[config.mk]
export PLATFORM = asap7
export DESIGN_NAME = stream_out_framer
export DESIGN_NICKNAME = d
export VERILOG_FILES = /design/src/rtl/stream_out_framer.sv
export SDC_FILE = /design/constraint.sdc
export NUM_CORES = 1
export LEC_CHECK = 0
export BUFFER_PORTS_ARGS = -buffer_cell BUFx4_ASAP7_75t_R
export CAP_MARGIN = 20
export CELL_PAD_IN_SITES_DETAIL_PLACEMENT = 1
export CELL_PAD_IN_SITES_GLOBAL_PLACEMENT = 1
export CORE_UTILIZATION = 50
export CORNER = WC
export DETAILED_ROUTE_END_ITERATION = 8
export GPL_TIMING_DRIVEN = 0
export PLACE_DENSITY = 0.93
export REMOVE_ABC_BUFFERS = 1
export SLEW_MARGIN = 20
export SYNTH_ARGS = -nofsm -noshare
export SYNTH_HDL_FRONTEND = slang
export SYNTH_SLANG_ARGS = --single-unit
[constraint.sdc]
# times in ps, capacitances in fF
create_clock -name clk -period 1020 [get_ports clk]
set_input_delay 204 -clock clk [delete_from_list [all_inputs] [get_ports clk]]
set_output_delay 204 -clock clk [all_outputs]
set_load 2 [all_outputs]
[src/rtl/stream_out_framer.sv]
// stream_out_framer: 2-entry output skid buffer that regenerates AXI-Stream
// frame markers (tuser = SOF, tlast = EOL) from its own column/row counters
// and pulses frame_done when the last pixel of the frame leaves the block.
// Optional feature macro: STREAM_OUT_FRAMER_TLAST_CHECK_EN -- when defined,
// upstream tlast is compared against the computed end-of-line and any
// disagreement sets the sticky err_tlast flag.
module stream_out_framer #(
  parameter int DATA_WIDTH = 24,
  parameter int IMG_WIDTH  = 3840,
  parameter int IMG_HEIGHT = 2160
) (
  input  logic                  clk,
  input  logic                  rst,
  input  logic                  s_axis_tvalid,
  output logic                  s_axis_tready,
  input  logic [DATA_WIDTH-1:0] s_axis_tdata,
  input  logic                  s_axis_tlast,
  output logic                  m_axis_tvalid,
  input  logic                  m_axis_tready,
  output logic [DATA_WIDTH-1:0] m_axis_tdata,
  output logic                  m_axis_tlast,
  output logic                  m_axis_tuser,
  output logic                  frame_busy,
  output logic                  frame_done,
  output logic                  err_tlast
);

  localparam int CW = (IMG_WIDTH  > 1) ? $clog2(IMG_WIDTH)  : 1;
  localparam int RW = (IMG_HEIGHT > 1) ? $clog2(IMG_HEIGHT) : 1;
  localparam logic [CW-1:0] COL_LAST = CW'(IMG_WIDTH - 1);
  localparam logic [RW-1:0] ROW_LAST = RW'(IMG_HEIGHT - 1);

  typedef struct packed {
    logic [DATA_WIDTH-1:0] data;
    logic                  sof;
    logic                  eol;
    logic                  eof;
  } beat_t;

  logic [CW-1:0] col_q, col_d;
  logic [RW-1:0] row_q, row_d;
  beat_t [1:0]   buf_q;
  logic          wr_q, rd_q;
  logic [1:0]    cnt_q, cnt_d;
  logic          rdy_q;   // holds tready low while in reset
  logic          busy_q, done_q;
  logic          push, pop;
  beat_t         in_beat, head;

  assign s_axis_tready = rdy_q && (cnt_q != 2'd2);
  assign m_axis_tvalid = (cnt_q != 2'd0);
  assign push          = s_axis_tvalid && s_axis_tready;
  assign pop           = m_axis_tvalid && m_axis_tready;
  assign head          = buf_q[rd_q];

  assign m_axis_tdata  = head.data;
  assign m_axis_tlast  = head.eol;
  assign m_axis_tuser  = head.sof;
  assign frame_busy    = busy_q;
  assign frame_done    = done_q;

  // Tag the incoming beat from the current position and compute next position
  always_comb begin
    in_beat.data = s_axis_tdata;
    in_beat.sof  = (col_q == '0) && (row_q == '0);
    in_beat.eol  = (col_q == COL_LAST);
    in_beat.eof  = in_beat.eol && (row_q == ROW_LAST);
    col_d = col_q + 1'b1;
    row_d = row_q;
    if (in_beat.eol) begin
      col_d = '0;
      row_d = (row_q == ROW_LAST) ? '0 : row_q + 1'b1;
    end
  end

  // Occupancy: push and pop together leave the count unchanged
  always_comb begin
    cnt_d = cnt_q;
    case ({push, pop})
      2'b10:   cnt_d = cnt_q + 2'd1;
      2'b01:   cnt_d = cnt_q - 2'd1;
      default: cnt_d = cnt_q;
    endcase
  end

  // Counters, buffer storage, pointers and frame status flags
  always_ff @(posedge clk) begin
    if (rst) begin
      col_q  <= '0;
      row_q  <= '0;
      buf_q  <= '0;
      wr_q   <= 1'b0;
      rd_q   <= 1'b0;
      cnt_q  <= 2'd0;
      rdy_q  <= 1'b0;
      busy_q <= 1'b0;
      done_q <= 1'b0;
    end else begin
      rdy_q <= 1'b1;
      cnt_q <= cnt_d;
      if (push) begin
        buf_q[wr_q] <= in_beat;
        wr_q        <= ~wr_q;
        col_q       <= col_d;
        row_q       <= row_d;
      end
      if (pop) rd_q <= ~rd_q;
      // A new SOF wins over the previous frame's EOF leaving in the same cycle
      if (push && in_beat.sof)   busy_q <= 1'b1;
      else if (pop && head.eof)  busy_q <= 1'b0;
      done_q <= pop && head.eof;
    end
  end

`ifdef STREAM_OUT_FRAMER_TLAST_CHECK_EN
  logic err_q;

  // Sticky flag: upstream tlast disagreed with our own end-of-line position
  always_ff @(posedge clk) begin
    if (rst)                                     err_q <= 1'b0;
    else if (push && (s_axis_tlast != in_beat.eol)) err_q <= 1'b1;
  end

  assign err_tlast = err_q;
`else
  logic unused_tlast;
  assign unused_tlast = s_axis_tlast;
  assign err_tlast    = 1'b0;
`endif

endmodule

==> out/qor.txt, run 1 <==
Run status = finished, final reports clean
Clock transition at path regs = 40 ps
Largest delay contributor family on the critical path = flip-flops
Root Driver = BUFx4_ASAP7_75t_R
Per-cell via count in the routed design = 6.89
Gp weighted congestion = 0.516
Simple-gate area share of the yosys netlist = 0.221
Synthesized area per cell = 0.133 um^2
Starting density of the core = 0.510
Utilization after layout = 0.578
WL M3 = 522 um
Synthesis-to-layout area growth = 13.2%
CTS resizes = 0
Remaining design rule violation count = 0
Critical path fanouts, max = 20
Total die area = 162 um^2
Summed negative setup slack over all endpoints = 0 ps
Ports = 60
H-tree lvl count = 3
Number of storage elements in the synthesis netlist = 85
Dpl hpwl = 766 um
Tot GR Track Use = 0.0807
NumNets Final = 479
Count of warnings emitted by yosys = 1
Data required time at the worst endpoint = 816 ps
Number of buffers inserted by hold repair at cts = 0
Number of nets with antenna violations after detailed routing = 0
Placeable core area = 113 um^2
Max-cap violations = 0
Normalized max-slew margin = 0.501
Kind of end point of the critical path = primary output
Proportion of layout cells with a drive suffix above 1 = 0.411
Worst hold-check path type = reg -> reg
Slowest library cell on the worst path = DFFHQNx3_ASAP7_75t_R
M2 Wirelength = 412 um
Total CTS buffers = 9
Start-to-end type of the worst setup path = reg -> out
Detail-routed net length per standard cell = 1.95 um
Vias = 3673
RSZ-0062 raised after global routing = false
TritonCTS clock tree = built
Areal power density over the cells = 2790 nW/um^2
Syn Std Cell Area = 57.4 um^2
Number of sinks on the clock net = 85
Number of buffers inserted by port buffering = 57
Height of the die = 12.7 um
Largest buffer count on any clock path = 2
First-iteration detailed-routing DRC count = 91
Maximum number of pins on one net before global-route repair = 28
Post-route worst setup slack = 399 ps
Setup slack of the most critical reg-to-reg path = 424 ps
Adder-cell share of the synthesized area = 0
Clock latency of the later-clocked register in the worst-skew pair = 93 ps
Post-synthesis xor/xnor area fraction = 0.0363
Cell chain of the critical path = BUFx12, NAND2x1, OA21x2, BUFx4
Maximum clock rate = 1.61 GHz
Number of placement rows = 39
Kind of start point of the critical path = flip-flop
Routed Wire Length = 1.04 mm
Synthesized netlist cell count = 431
Final slew viol count = 0
Vias in the first global route = 3730
First-pass GRT wire length = 1.74 mm
Leakage power figure = 856 nW
Final setup skew = 6.93 ps
Slew of the pin with the lowest slew margin = 160 ps
Number of endpoints failing setup at the final stage = 0
Peak VDD IR = 1.61 mV
Post-CTS Repair Setup Buffers = 0
Data arrival time of the worst path = 417 ps
Sequential share of the synthesized area = 0.431
CP max stage delay = 155 ps
Time the worst path needs with I/O delays and setup = 621 ps
Overall power consumption = 0.000182 W
Remaining global-route overflow = 0
M4 wire length = 73 um
Worst-case setup slack after placement = 332 ps
First-pass DRT Iterations = 4
Main combinational cell family by area after synthesis = simple AND/OR/NAND/NOR gates
Period Utilization, post-route = 0.609
ANT cells = 0
Synthesized-area fraction occupied by ao, oa, aoi and oai cells = 0.204
Final count of hold timing violations = 0
Number of unique standard cell types used by synthesis = 30
CP Buf/Inv Count = 2
Horiz. Die Dim = 12.7 um
layout by cell type (no fill, tap or decap), types with 7 or more instances in the layout:
cell / n
XOR2x2_ASAP7_75t_R: 10
OR3x1_ASAP7_75t_R: 7
DFFHQNx1_ASAP7_75t_R: 84
OR4x1_ASAP7_75t_R: 8
BUFx4_ASAP7_75t_R: 66
OAI21x1_ASAP7_75t_R: 7
AND3x1_ASAP7_75t_R: 11
NAND2x1_ASAP7_75t_R: 61
OA211x2_ASAP7_75t_R: 29
AO22x1_ASAP7_75t_R: 26
OA21x2_ASAP7_75t_R: 29
INVx1_ASAP7_75t_R: 37
AND2x2_ASAP7_75t_R: 16
synth_stat cells:
cell	count	area (um^2)
OR5x1_ASAP7_75t_R	3	0.350
OA211x2_ASAP7_75t_R	29	3.38
AND4x1_ASAP7_75t_R	6	0.612
OR5x2_ASAP7_75t_R	4	0.525
OR4x2_ASAP7_75t_R	4	0.467
BUFx3_ASAP7_75t_R	3	0.262
OR4x1_ASAP7_75t_R	8	0.816
NOR2x1_ASAP7_75t_R	5	0.437
DFFHQNx1_ASAP7_75t_R	85	24.8
OR3x1_ASAP7_75t_R	7	0.612
NAND3x1_ASAP7_75t_R	1	0.160
NAND2x1_ASAP7_75t_R	61	5.34
BUFx6f_ASAP7_75t_R	2	0.292
NOR3x1_ASAP7_75t_R	1	0.160
AO22x1_ASAP7_75t_R	26	3.41
AO211x2_ASAP7_75t_R	1	0.233
XNOR2x2_ASAP7_75t_R	3	0.481
AO32x1_ASAP7_75t_R	2	0.233
OA21x2_ASAP7_75t_R	29	2.96
AND3x1_ASAP7_75t_R	11	0.962
AND2x2_ASAP7_75t_R	16	1.40
AND5x1_ASAP7_75t_R	2	0.233
BUFx2_ASAP7_75t_R	53	3.86
AND4x2_ASAP7_75t_R	1	0.117
TIELOx1_ASAP7_75t_R	1	0.0437
INVx1_ASAP7_75t_R	38	1.66
AOI21x1_ASAP7_75t_R	6	0.700
OR2x2_ASAP7_75t_R	6	0.525
XOR2x2_ASAP7_75t_R	10	1.60
OAI21x1_ASAP7_75t_R	7	0.816
layout make-up:
| type | count | area (um^2) |
|---|---|---|
| Inverter | 38 | 1.68 |
| Tap cell | 78 | 2.27 |
| Tie cell | 1 | 0.0437 |
| Sequential cell | 85 | 24.8 |
| Clock buffer | 15 | 2.22 |
| Multi-Input combinational cell | 249 | 26.5 |
| Clock inverter | 1 | 0.0729 |
| Timing Repair Buffer | 66 | 7.39 |
| Fill cell | 747 | 47.6 |
routing by layer:
layer	share of wire	GRT usage	up-vias
M7	0	0	-
M5	0.032	0.0282	0
M2	0.40	0.182	1976
M1	-	-	1481
M6	0	0	0
M4	0.070	0.0181	37
M3	0.50	0.165	179
state kept, by name (all words and copies together), names as in the netlist:
name,count
buf_q,54
cnt_q,2
frame_busy,1
wr_q,1
rdy_q,1
rd_q,1
col_q,12
row_q,12
frame_done,1
worst paths after layout:
| kind | start | to | cells after the start |
|---|---|---|---|
| setup / recovery | rd_q$_SDFFE_PP0P_ | m_axis_tdata[5] | 4 |
| hold / removal | buf_q[35]$_SDFFE_PP0P_ | buf_q[35]$_SDFFE_PP0P_ | 2 |
| setup reg to reg | cnt_q[1]$_SDFFE_PP0P_ | buf_q[24]$_SDFFE_PP0P_ | 8 |
| hold reg to reg | buf_q[35]$_SDFFE_PP0P_ | buf_q[35]$_SDFFE_PP0P_ | 2 |
power breakdown:
part	switching (W)	internal (W)	total (W)
registers	0.00000297	0.0000813	0.0000845
clock network	0.0000255	0.0000335	0.0000591
logic	0.0000153	0.0000223	0.0000381
total	0.0000437	0.000137	0.000182
tightest hold or removal path, delay by kind of cell (launching register included):
family | cells | cell delay, ps
flip-flops | 1 | 77
AO/OA/AOI/OAI | 1 | 29
buffers and inverters | 1 | 14
logic make-up after synthesis:
family | Yosys count
XOR/XNOR | 13
flip-flops | 85
other | 1
AO/OA/AOI/OAI | 100
AND/OR/NAND/NOR | 136
buffers and inverters | 96
stage by stage:
step	hold slack, ps	instance area [um^2]	std cells
floorplan	92.2	53.0	373
global placement	94.0	61.1	508
detailed placement	95.4	62.7	517
CTS	95.6	65.0	533
global route	97.9	65.0	533
finish	95.1	65.0	533
No activity file was read; power rests on OpenSTA's default activity.
==> run 2: changes to the inputs <==
--- a/config.mk
+++ b/config.mk
@@ -5,15 +5,16 @@
 export SDC_FILE = /design/constraint.sdc
 export NUM_CORES = 1
 export LEC_CHECK = 0
+export ABC_AREA = 1
 export BUFFER_PORTS_ARGS = -buffer_cell BUFx4_ASAP7_75t_R
 export CAP_MARGIN = 20
 export CELL_PAD_IN_SITES_DETAIL_PLACEMENT = 1
 export CELL_PAD_IN_SITES_GLOBAL_PLACEMENT = 1
-export CORE_UTILIZATION = 50
+export CORE_UTILIZATION = 42
 export CORNER = WC
 export DETAILED_ROUTE_END_ITERATION = 8
 export GPL_TIMING_DRIVEN = 0
-export PLACE_DENSITY = 0.93
+export PLACE_DENSITY = 0.84
 export REMOVE_ABC_BUFFERS = 1
 export SLEW_MARGIN = 20
 export SYNTH_ARGS = -nofsm -noshare
==> constraint.sdc (replaced) <==
# times in ps, capacitances in fF
create_clock -name clk -period 510 [get_ports clk]
set_input_delay 102 -clock clk [delete_from_list [all_inputs] [get_ports clk]]
set_output_delay 102 -clock clk [all_outputs]
set_load 2 [all_outputs]
==> run 2 against run 1 <==
Compared with the run above:
- sequential share of layout area is 3.6 points lower
- cell count is 18% higher
- largest power group unchanged
- highest routed layer unchanged
- register-to-register slack worse by 380 ps
- synthesized cell count is 15% higher
- total power is 130% higher
==> out/qor.txt, run 2 <==
Largest delay contributor family on the critical path = buffers and inverters
Data arrival time of the worst path = 381 ps
Area taken by multi-input logic gates = 31.3 um^2
Most frequent cells after synthesis = DFFHQNx1_ASAP7_75t_R (85), INVx1_ASAP7_75t_R (63), NOR2x1_ASAP7_75t_R (59), NAND2x1_ASAP7_75t_R (58), AO21x1_ASAP7_75t_R (35)
Number of buffers inserted by hold repair at cts = 0
Vias in the first global route = 4202
Total die area = 203 um^2
Normalized max-slew margin = 0.600
Number of buffers inserted by port buffering = 57
Proportion of register bits with asynchronous set or reset after synthesis = 0
Height of the die = 14.2 um
Utilization after layout = 0.484
Number of standard cells in the final layout excluding fillers = 628
Total CTS buffers = 9
Number of nets with antenna violations after detailed routing = 0
Synthesized netlist cell count = 497
Post-route worst setup slack = 27.5 ps
Leakage power figure = 931 nW
M4 wire length = 86 um
Non-Filler Cell Area, Final = 71.8 um^2
Synthesized area per cell = 0.127 um^2
Count of warnings emitted by yosys = 1
Clock transition at path regs = 43 ps
Horiz. Die Dim = 14.2 um
Sequential share of the synthesized area = 0.394
Max-cap violations = 0
Synth Flop Type = DFFHQNx1_ASAP7_75t_R
Peak VDD IR = 1.64 mV
TritonCTS clock tree = built
Detail-routed net length per standard cell = 1.90 um
Setup slack of the most critical reg-to-reg path = 46 ps
Inst Count DP = 608
Start-to-end type of the worst setup path = reg -> out
Cell chain of the critical path = INVx3, BUFx12f, NOR2x1, AO21x1, BUFx4
Placeable core area = 148 um^2
Switching part of the total power = 0.301
Areal power density over the cells = 5880 nW/um^2
Remaining global-route overflow = 0
Time the worst path needs with I/O delays and setup = 483 ps
WL M3 = 608 um
Count of filler cells inserted in the layout = 967
Largest registers = buf_q (54), col_q (12), row_q (12)
Tot GR Track Use = 0.0766
Final setup skew = 7.66 ps
Number of storage elements in the synthesis netlist = 85
Most flop-heavy register = buf_q
Area taken by flip-flops and latches = 24.8 um^2
Routed Wire Length = 1.19 mm
Worst-case setup slack after placement = -30.3 ps
Dpl hpwl = 888 um
First-pass GRT wire length = 1.98 mm
Relative contribution of sequential cells to total power = 0.439
Number of placement rows = 45
Maximum clock rate = 2.07 GHz
Number of endpoints failing setup at the final stage = 0
Synthesis-to-layout area growth = 14.1%
CP max stage delay = 99 ps
Slowest library cell on the worst path = DFFHQNx1_ASAP7_75t_R
Vias = 4108
Yosys top cell area share = 0.394
Per-cell via count in the routed design = 6.54
Final count of hold timing violations = 0
Total placed instance area = 69.4 um^2
Top post-synthesis cells by area = DFFHQNx1_ASAP7_75t_R (39%), NOR2x1_ASAP7_75t_R (8.2%), NAND2x1_ASAP7_75t_R (8.1%), AO21x1_ASAP7_75t_R (4.9%), AO22x2_ASAP7_75t_R (4.6%)
Commonest non-fill, non-tap cell in the layout = DFFHQNx1_ASAP7_75t_R
Kind of start point of the critical path = flip-flop
Root Driver = BUFx4_ASAP7_75t_R
M2 Wirelength = 472 um
Maximum number of pins on one net before global-route repair = 23
Run status = finished, final reports clean
Most repeated cell in the gate-level netlist after synthesis = DFFHQNx1_ASAP7_75t_R
Clock share of power = 0.284
Internal power summed over all cells = 0.000294 W
Starting density of the core = 0.424
Critical path fanouts, max = 42
Worst hold-check path type = in -> reg
Slew of the pin with the lowest slew margin = 128 ps
Final slew viol count = 0
Number of sinks on the clock net = 85
Cell taking the most area after synthesis = DFFHQNx1_ASAP7_75t_R
ANT cells = 0
Switch Pwr = 0.000127 W
First-pass DRT Iterations = 3
Data required time at the worst endpoint = 408 ps
Kind of end point of the critical path = primary output
Overall power consumption = 0.000422 W
Combinational share of power = 0.278
Gp weighted congestion = 0.539
Number of unique standard cell types used by synthesis = 30
H-tree lvl count = 3
First-iteration detailed-routing DRC count = 56
Clock latency of the later-clocked register in the worst-skew pair = 97 ps
Ports = 60
Commonest cells after routing, fill and taps aside = DFFHQNx1_ASAP7_75t_R (85), BUFx4_ASAP7_75t_R (66), INVx1_ASAP7_75t_R (61), NOR2x1_ASAP7_75t_R (59), NAND2x1_ASAP7_75t_R (58)
CP Buf/Inv Count = 3
NumNets Final = 562
Largest buffer count on any clock path = 2
Max FFs per register = 54
Remaining design rule violation count = 0
RSZ-0062 raised after global routing = false
Proportion of layout cells with a drive suffix above 1 = 0.288
Period Utilization, post-route = 0.946
Syn Std Cell Area = 62.9 um^2
## run 2: kinds of logic (layout without fill, tap and decap cells)
group	after synthesis	in the layout	synth area share
buf+inv	112	153	0.109
other cells	1	1	0.000695
flops	85	85	0.394
compound gates	131	131	0.240
simple gates	165	165	0.249
xor+xnor	3	3	0.00764
## run 2: repair_timing
action                                  4_1_cts  5_1_grt
pin swaps                                     1        0
cloned                                        0        0
endpoints found under the setup margin       30       15
setup buffers                                 4        1
gates resized for setup                       0        1
endpoints found under the hold margin         0        0
## run 2: layout make-up
| class | instances | share of cell area |
|---|---|---|
| clock buffer | 12 | 0.0260 |
| clock inverter | 4 | 0.00569 |
| inverter | 64 | 0.0400 |
| multi-input combinational | 299 | 0.435 |
| sequential | 85 | 0.345 |
| tap | 90 | 0.0365 |
| tie | 1 | 0.000609 |
| timing repair buffer | 73 | 0.111 |
## run 2: per-layer routing
layer / share of wire / GRT usage
M2: 0.40 / 0.166
M3: 0.51 / 0.160
M4: 0.072 / 0.0232
M5: 0.023 / 0.0216
M6: 0 / 0
M7: 0 / 0
## run 2: worst register-to-register path: cells and delay by family, from the launching register on
family / cells / stage delay [ps]
AO/OA/AOI/OAI: 2 / 73
buffers and inverters: 4 / 174
flip-flops: 1 / 107
AND/OR/NAND/NOR: 3 / 90
## run 2: metrics by stage
stage / hold slack, ps / setup TNS [ps]
floorplan: 75.0 / -2654
global placement: 77.8 / -12880
detailed placement: 77.9 / -257
CTS: 38.9 / 0
global route: 31.9 / 0
finish: 42.6 / 0
## run 2: final timing paths
kind / cells past startpoint / endpoint / from
worst max-delay path: 5 / m_axis_tdata[13] / rd_q$_SDFFE_PP0P_
worst min-delay path: 2 / buf_q[36]$_SDFFE_PP0P_ / s_axis_tdata[6]
worst max register to register: 9 / buf_q[17]$_SDFFE_PP0P_ / cnt_q[1]$_SDFFE_PP0P_
worst min register to register: 1 / buf_q[28]$_SDFFE_PP0P_ / buf_q[28]$_SDFFE_PP0P_
## run 2: power groups by stage
stage / Combinational [W] / Sequential [W] / Clock, W
finish: 0.000117 / 0.000185 / 0.000120
detailed placement: 0.000117 / 0.000192 / 0
global placement: 0.000109 / 0.000192 / 0
global route: 0.000123 / 0.000186 / 0.000126
CTS: 0.000120 / 0.000185 / 0.000121
floorplan: 0.0000764 / 0.000191 / 0
==> run 3: changes to the inputs <==
--- a/config.mk
+++ b/config.mk
@@ -8,13 +8,13 @@
 export ABC_AREA = 1
 export BUFFER_PORTS_ARGS = -buffer_cell BUFx4_ASAP7_75t_R
 export CAP_MARGIN = 20
-export CELL_PAD_IN_SITES_DETAIL_PLACEMENT = 1
-export CELL_PAD_IN_SITES_GLOBAL_PLACEMENT = 1
-export CORE_UTILIZATION = 42
+export CELL_PAD_IN_SITES_DETAIL_PLACEMENT = 2
+export CELL_PAD_IN_SITES_GLOBAL_PLACEMENT = 2
+export CORE_UTILIZATION = 34
 export CORNER = WC
 export DETAILED_ROUTE_END_ITERATION = 8
 export GPL_TIMING_DRIVEN = 0
-export PLACE_DENSITY = 0.84
+export PLACE_DENSITY = 0.83
 export REMOVE_ABC_BUFFERS = 1
 export SLEW_MARGIN = 20
 export SYNTH_ARGS = -nofsm -noshare
==> run 3 against run 2 <==
Compared with the run above:
- clock power fell by 9%
- design area is 1.6% higher
- first-iteration DRC count is 3.6% higher
- clock-buffer cell count increased by 1
- sequential cell count unchanged
- combinational power rose by 11%
- critical path depth stayed put
==> out/qor.txt, run 3 (synthesis gave the netlist of run 2 again) <==
Run status = finished, final reports clean
First-pass GRT wire length = 2.10 mm
Total die area = 244 um^2
Data arrival time of the worst path = 391 ps
TritonCTS clock tree = built
Hold Slack = 43.9 ps
First-pass DRT Iterations = 2
NumNets Final = 570
Per-cell via count in the routed design = 6.60
Ports = 60
Internal power summed over all cells = 0.000294 W
Proportion of layout cells with a drive suffix above 1 = 0.300
Detail-routed net length per standard cell = 2.05 um
Clock latency of the later-clocked register in the worst-skew pair = 96 ps
M4 wire length = 61 um
Crit-path most repeated cell = BUFx4_ASAP7_75t_R
Normalized max-slew margin = 0.632
Number of buffers inserted by hold repair at cts = 0
First-iteration detailed-routing DRC count = 58
H-tree lvl count = 3
Remaining design rule violation count = 0
Worst hold-check path type = in -> reg
Number of buffers inserted by port buffering = 57
Largest buffer count on any clock path = 2
Placeable core area = 183 um^2
Area taken by multi-input logic gates = 31.3 um^2
Tot GR Track Use = 0.0662
Final setup skew = 6.87 ps
Critical path fanouts, max = 11
Slowest library cell on the worst path = DFFHQNx1_ASAP7_75t_R
Height of the die = 15.6 um
Summed negative setup slack over all endpoints = 0 ps
CP Buf/Inv Count = 4
Number of nets with antenna violations after detailed routing = 0
Period Utilization, post-route = 0.966
Peak VDD IR = 1.39 mV
M2 Wirelength = 556 um
Number of endpoints failing setup at the final stage = 0
Horiz. Die Dim = 15.6 um
Routed Wire Length = 1.33 mm
Kind of end point of the critical path = primary output
Maximum clock rate = 2.03 GHz
Time the worst path needs with I/O delays and setup = 493 ps
Commonest cells after routing, fill and taps aside = DFFHQNx1_ASAP7_75t_R (85), BUFx4_ASAP7_75t_R (67), INVx1_ASAP7_75t_R (61), NAND2x1_ASAP7_75t_R (58), NOR2x1_ASAP7_75t_R (58)
Count of filler cells inserted in the layout = 1035
Switching part of the total power = 0.302
Non-Filler Cell Area, Final = 72.9 um^2
Leakage power figure = 956 nW
Vias in the first global route = 4296
ANT cells = 0
RSZ-0062 raised after global routing = true
Areal power density over the cells = 5800 nW/um^2
Commonest non-fill, non-tap cell in the layout = DFFHQNx1_ASAP7_75t_R
Cell chain of the critical path = INVx3, BUFx2, BUFx4, AO21x1, BUFx4
Largest delay contributor family on the critical path = buffers and inverters
Clock share of power = 0.259
Final count of hold timing violations = 0
Data required time at the worst endpoint = 408 ps
Kind of start point of the critical path = flip-flop
CP max stage delay = 97 ps
Start-to-end type of the worst setup path = reg -> out
Area taken by flip-flops and latches = 24.8 um^2
Synthesis-to-layout area growth = 15.9%
Post-route worst setup slack = 17.2 ps
Gp weighted congestion = 0.542
Largest registers = buf_q (54), col_q (12), row_q (12)
Number of placement rows = 50
Vias = 4261
Total CTS buffers = 9
Starting density of the core = 0.344
WL M3 = 674 um
Switch Pwr = 0.000128 W
Max FFs per register = 54
Slew of the pin with the lowest slew margin = 118 ps
Root Driver = BUFx4_ASAP7_75t_R
Relative contribution of sequential cells to total power = 0.434
Clock transition at path regs = 44 ps
Max-cap violations = 0
Final slew viol count = 0
Most flop-heavy register = buf_q
Remaining global-route overflow = 0
Total placed instance area = 69.9 um^2
Worst-case setup slack after placement = -89.3 ps
Dpl hpwl = 986 um
Maximum number of pins on one net before global-route repair = 25
Number of sinks on the clock net = 85
Combinational share of power = 0.307
run 3: cell count changes in the layout (fill, tap and decap cells not counted):
cell	before	now
INVx5_ASAP7_75t_R	1	2
BUFx2_ASAP7_75t_R	5	9
BUFx10_ASAP7_75t_R	3	4
INVx6_ASAP7_75t_R	2	0
BUFx24_ASAP7_75t_R	2	1
NOR2x2_ASAP7_75t_R	0	1
BUFx4f_ASAP7_75t_R	3	7
BUFx6f_ASAP7_75t_R	3	4
BUFx16f_ASAP7_75t_R	0	1
BUFx3_ASAP7_75t_R	2	0
BUFx4_ASAP7_75t_R	66	67
NOR2x1_ASAP7_75t_R	59	58
run 3: final cells by class:
type | count | area share
clock inverter | 3 | 0.00380
clock buffer | 13 | 0.0240
multi-input combinational | 299 | 0.429
inverter | 64 | 0.0394
tie | 1 | 0.000600
sequential | 85 | 0.340
timing repair buffer | 81 | 0.123
tap | 100 | 0.0400
run 3: worst paths after layout:
path                               start                endpoint  slack, ps  depth (start not counted)
hold reg to reg   buf_q[28]$_SDFFE_PP0P_  buf_q[28]$_SDFFE_PP0P_         80                          1
setup reg to reg   cnt_q[1]$_SDFFE_PP0P_  buf_q[47]$_SDFFE_PP0P_         20                         10
hold / removal           s_axis_tdata[8]  buf_q[38]$_SDFFE_PP0P_         44                          2
setup / recovery       rd_q$_SDFFE_PP0P_            m_axis_tlast         17                          5
run 3: metrics by stage:
stage	power [W]	std cells	util
floorplan	0.000267	449	-
global placement	0.000301	606	0.370
detailed placement	0.000312	619	0.382
CTS	0.000421	640	0.395
global route	0.000437	646	0.399
finish	0.000423	646	0.399
run 3: power groups by stage:
stage	sequential, W	combinational, W	clock [W]
finish	0.000184	0.000130	0.000109
global route	0.000184	0.000136	0.000117
CTS	0.000184	0.000126	0.000112
detailed placement	0.000192	0.000120	0
global placement	0.000192	0.000110	0
floorplan	0.000191	0.0000764	0
run 3: layer usage:
layer,vias up,track usage,share of wire
M6,0,0,0
M3,132,0.136,0.51
M2,2400,0.148,0.42
M5,0,0.0172,0.026
M1,1694,-,-
M7,-,0,0
M4,35,0.0192,0.046
run 3: timing repair:
| item | CTS | global route |
|---|---|---|
| pin swaps | 1 | 1 |
| setup endpoints to repair | 44 | 26 |
| gates cloned | 0 | 1 |
| gates resized for setup | 0 | 3 |
| setup buffers | 5 | 5 |
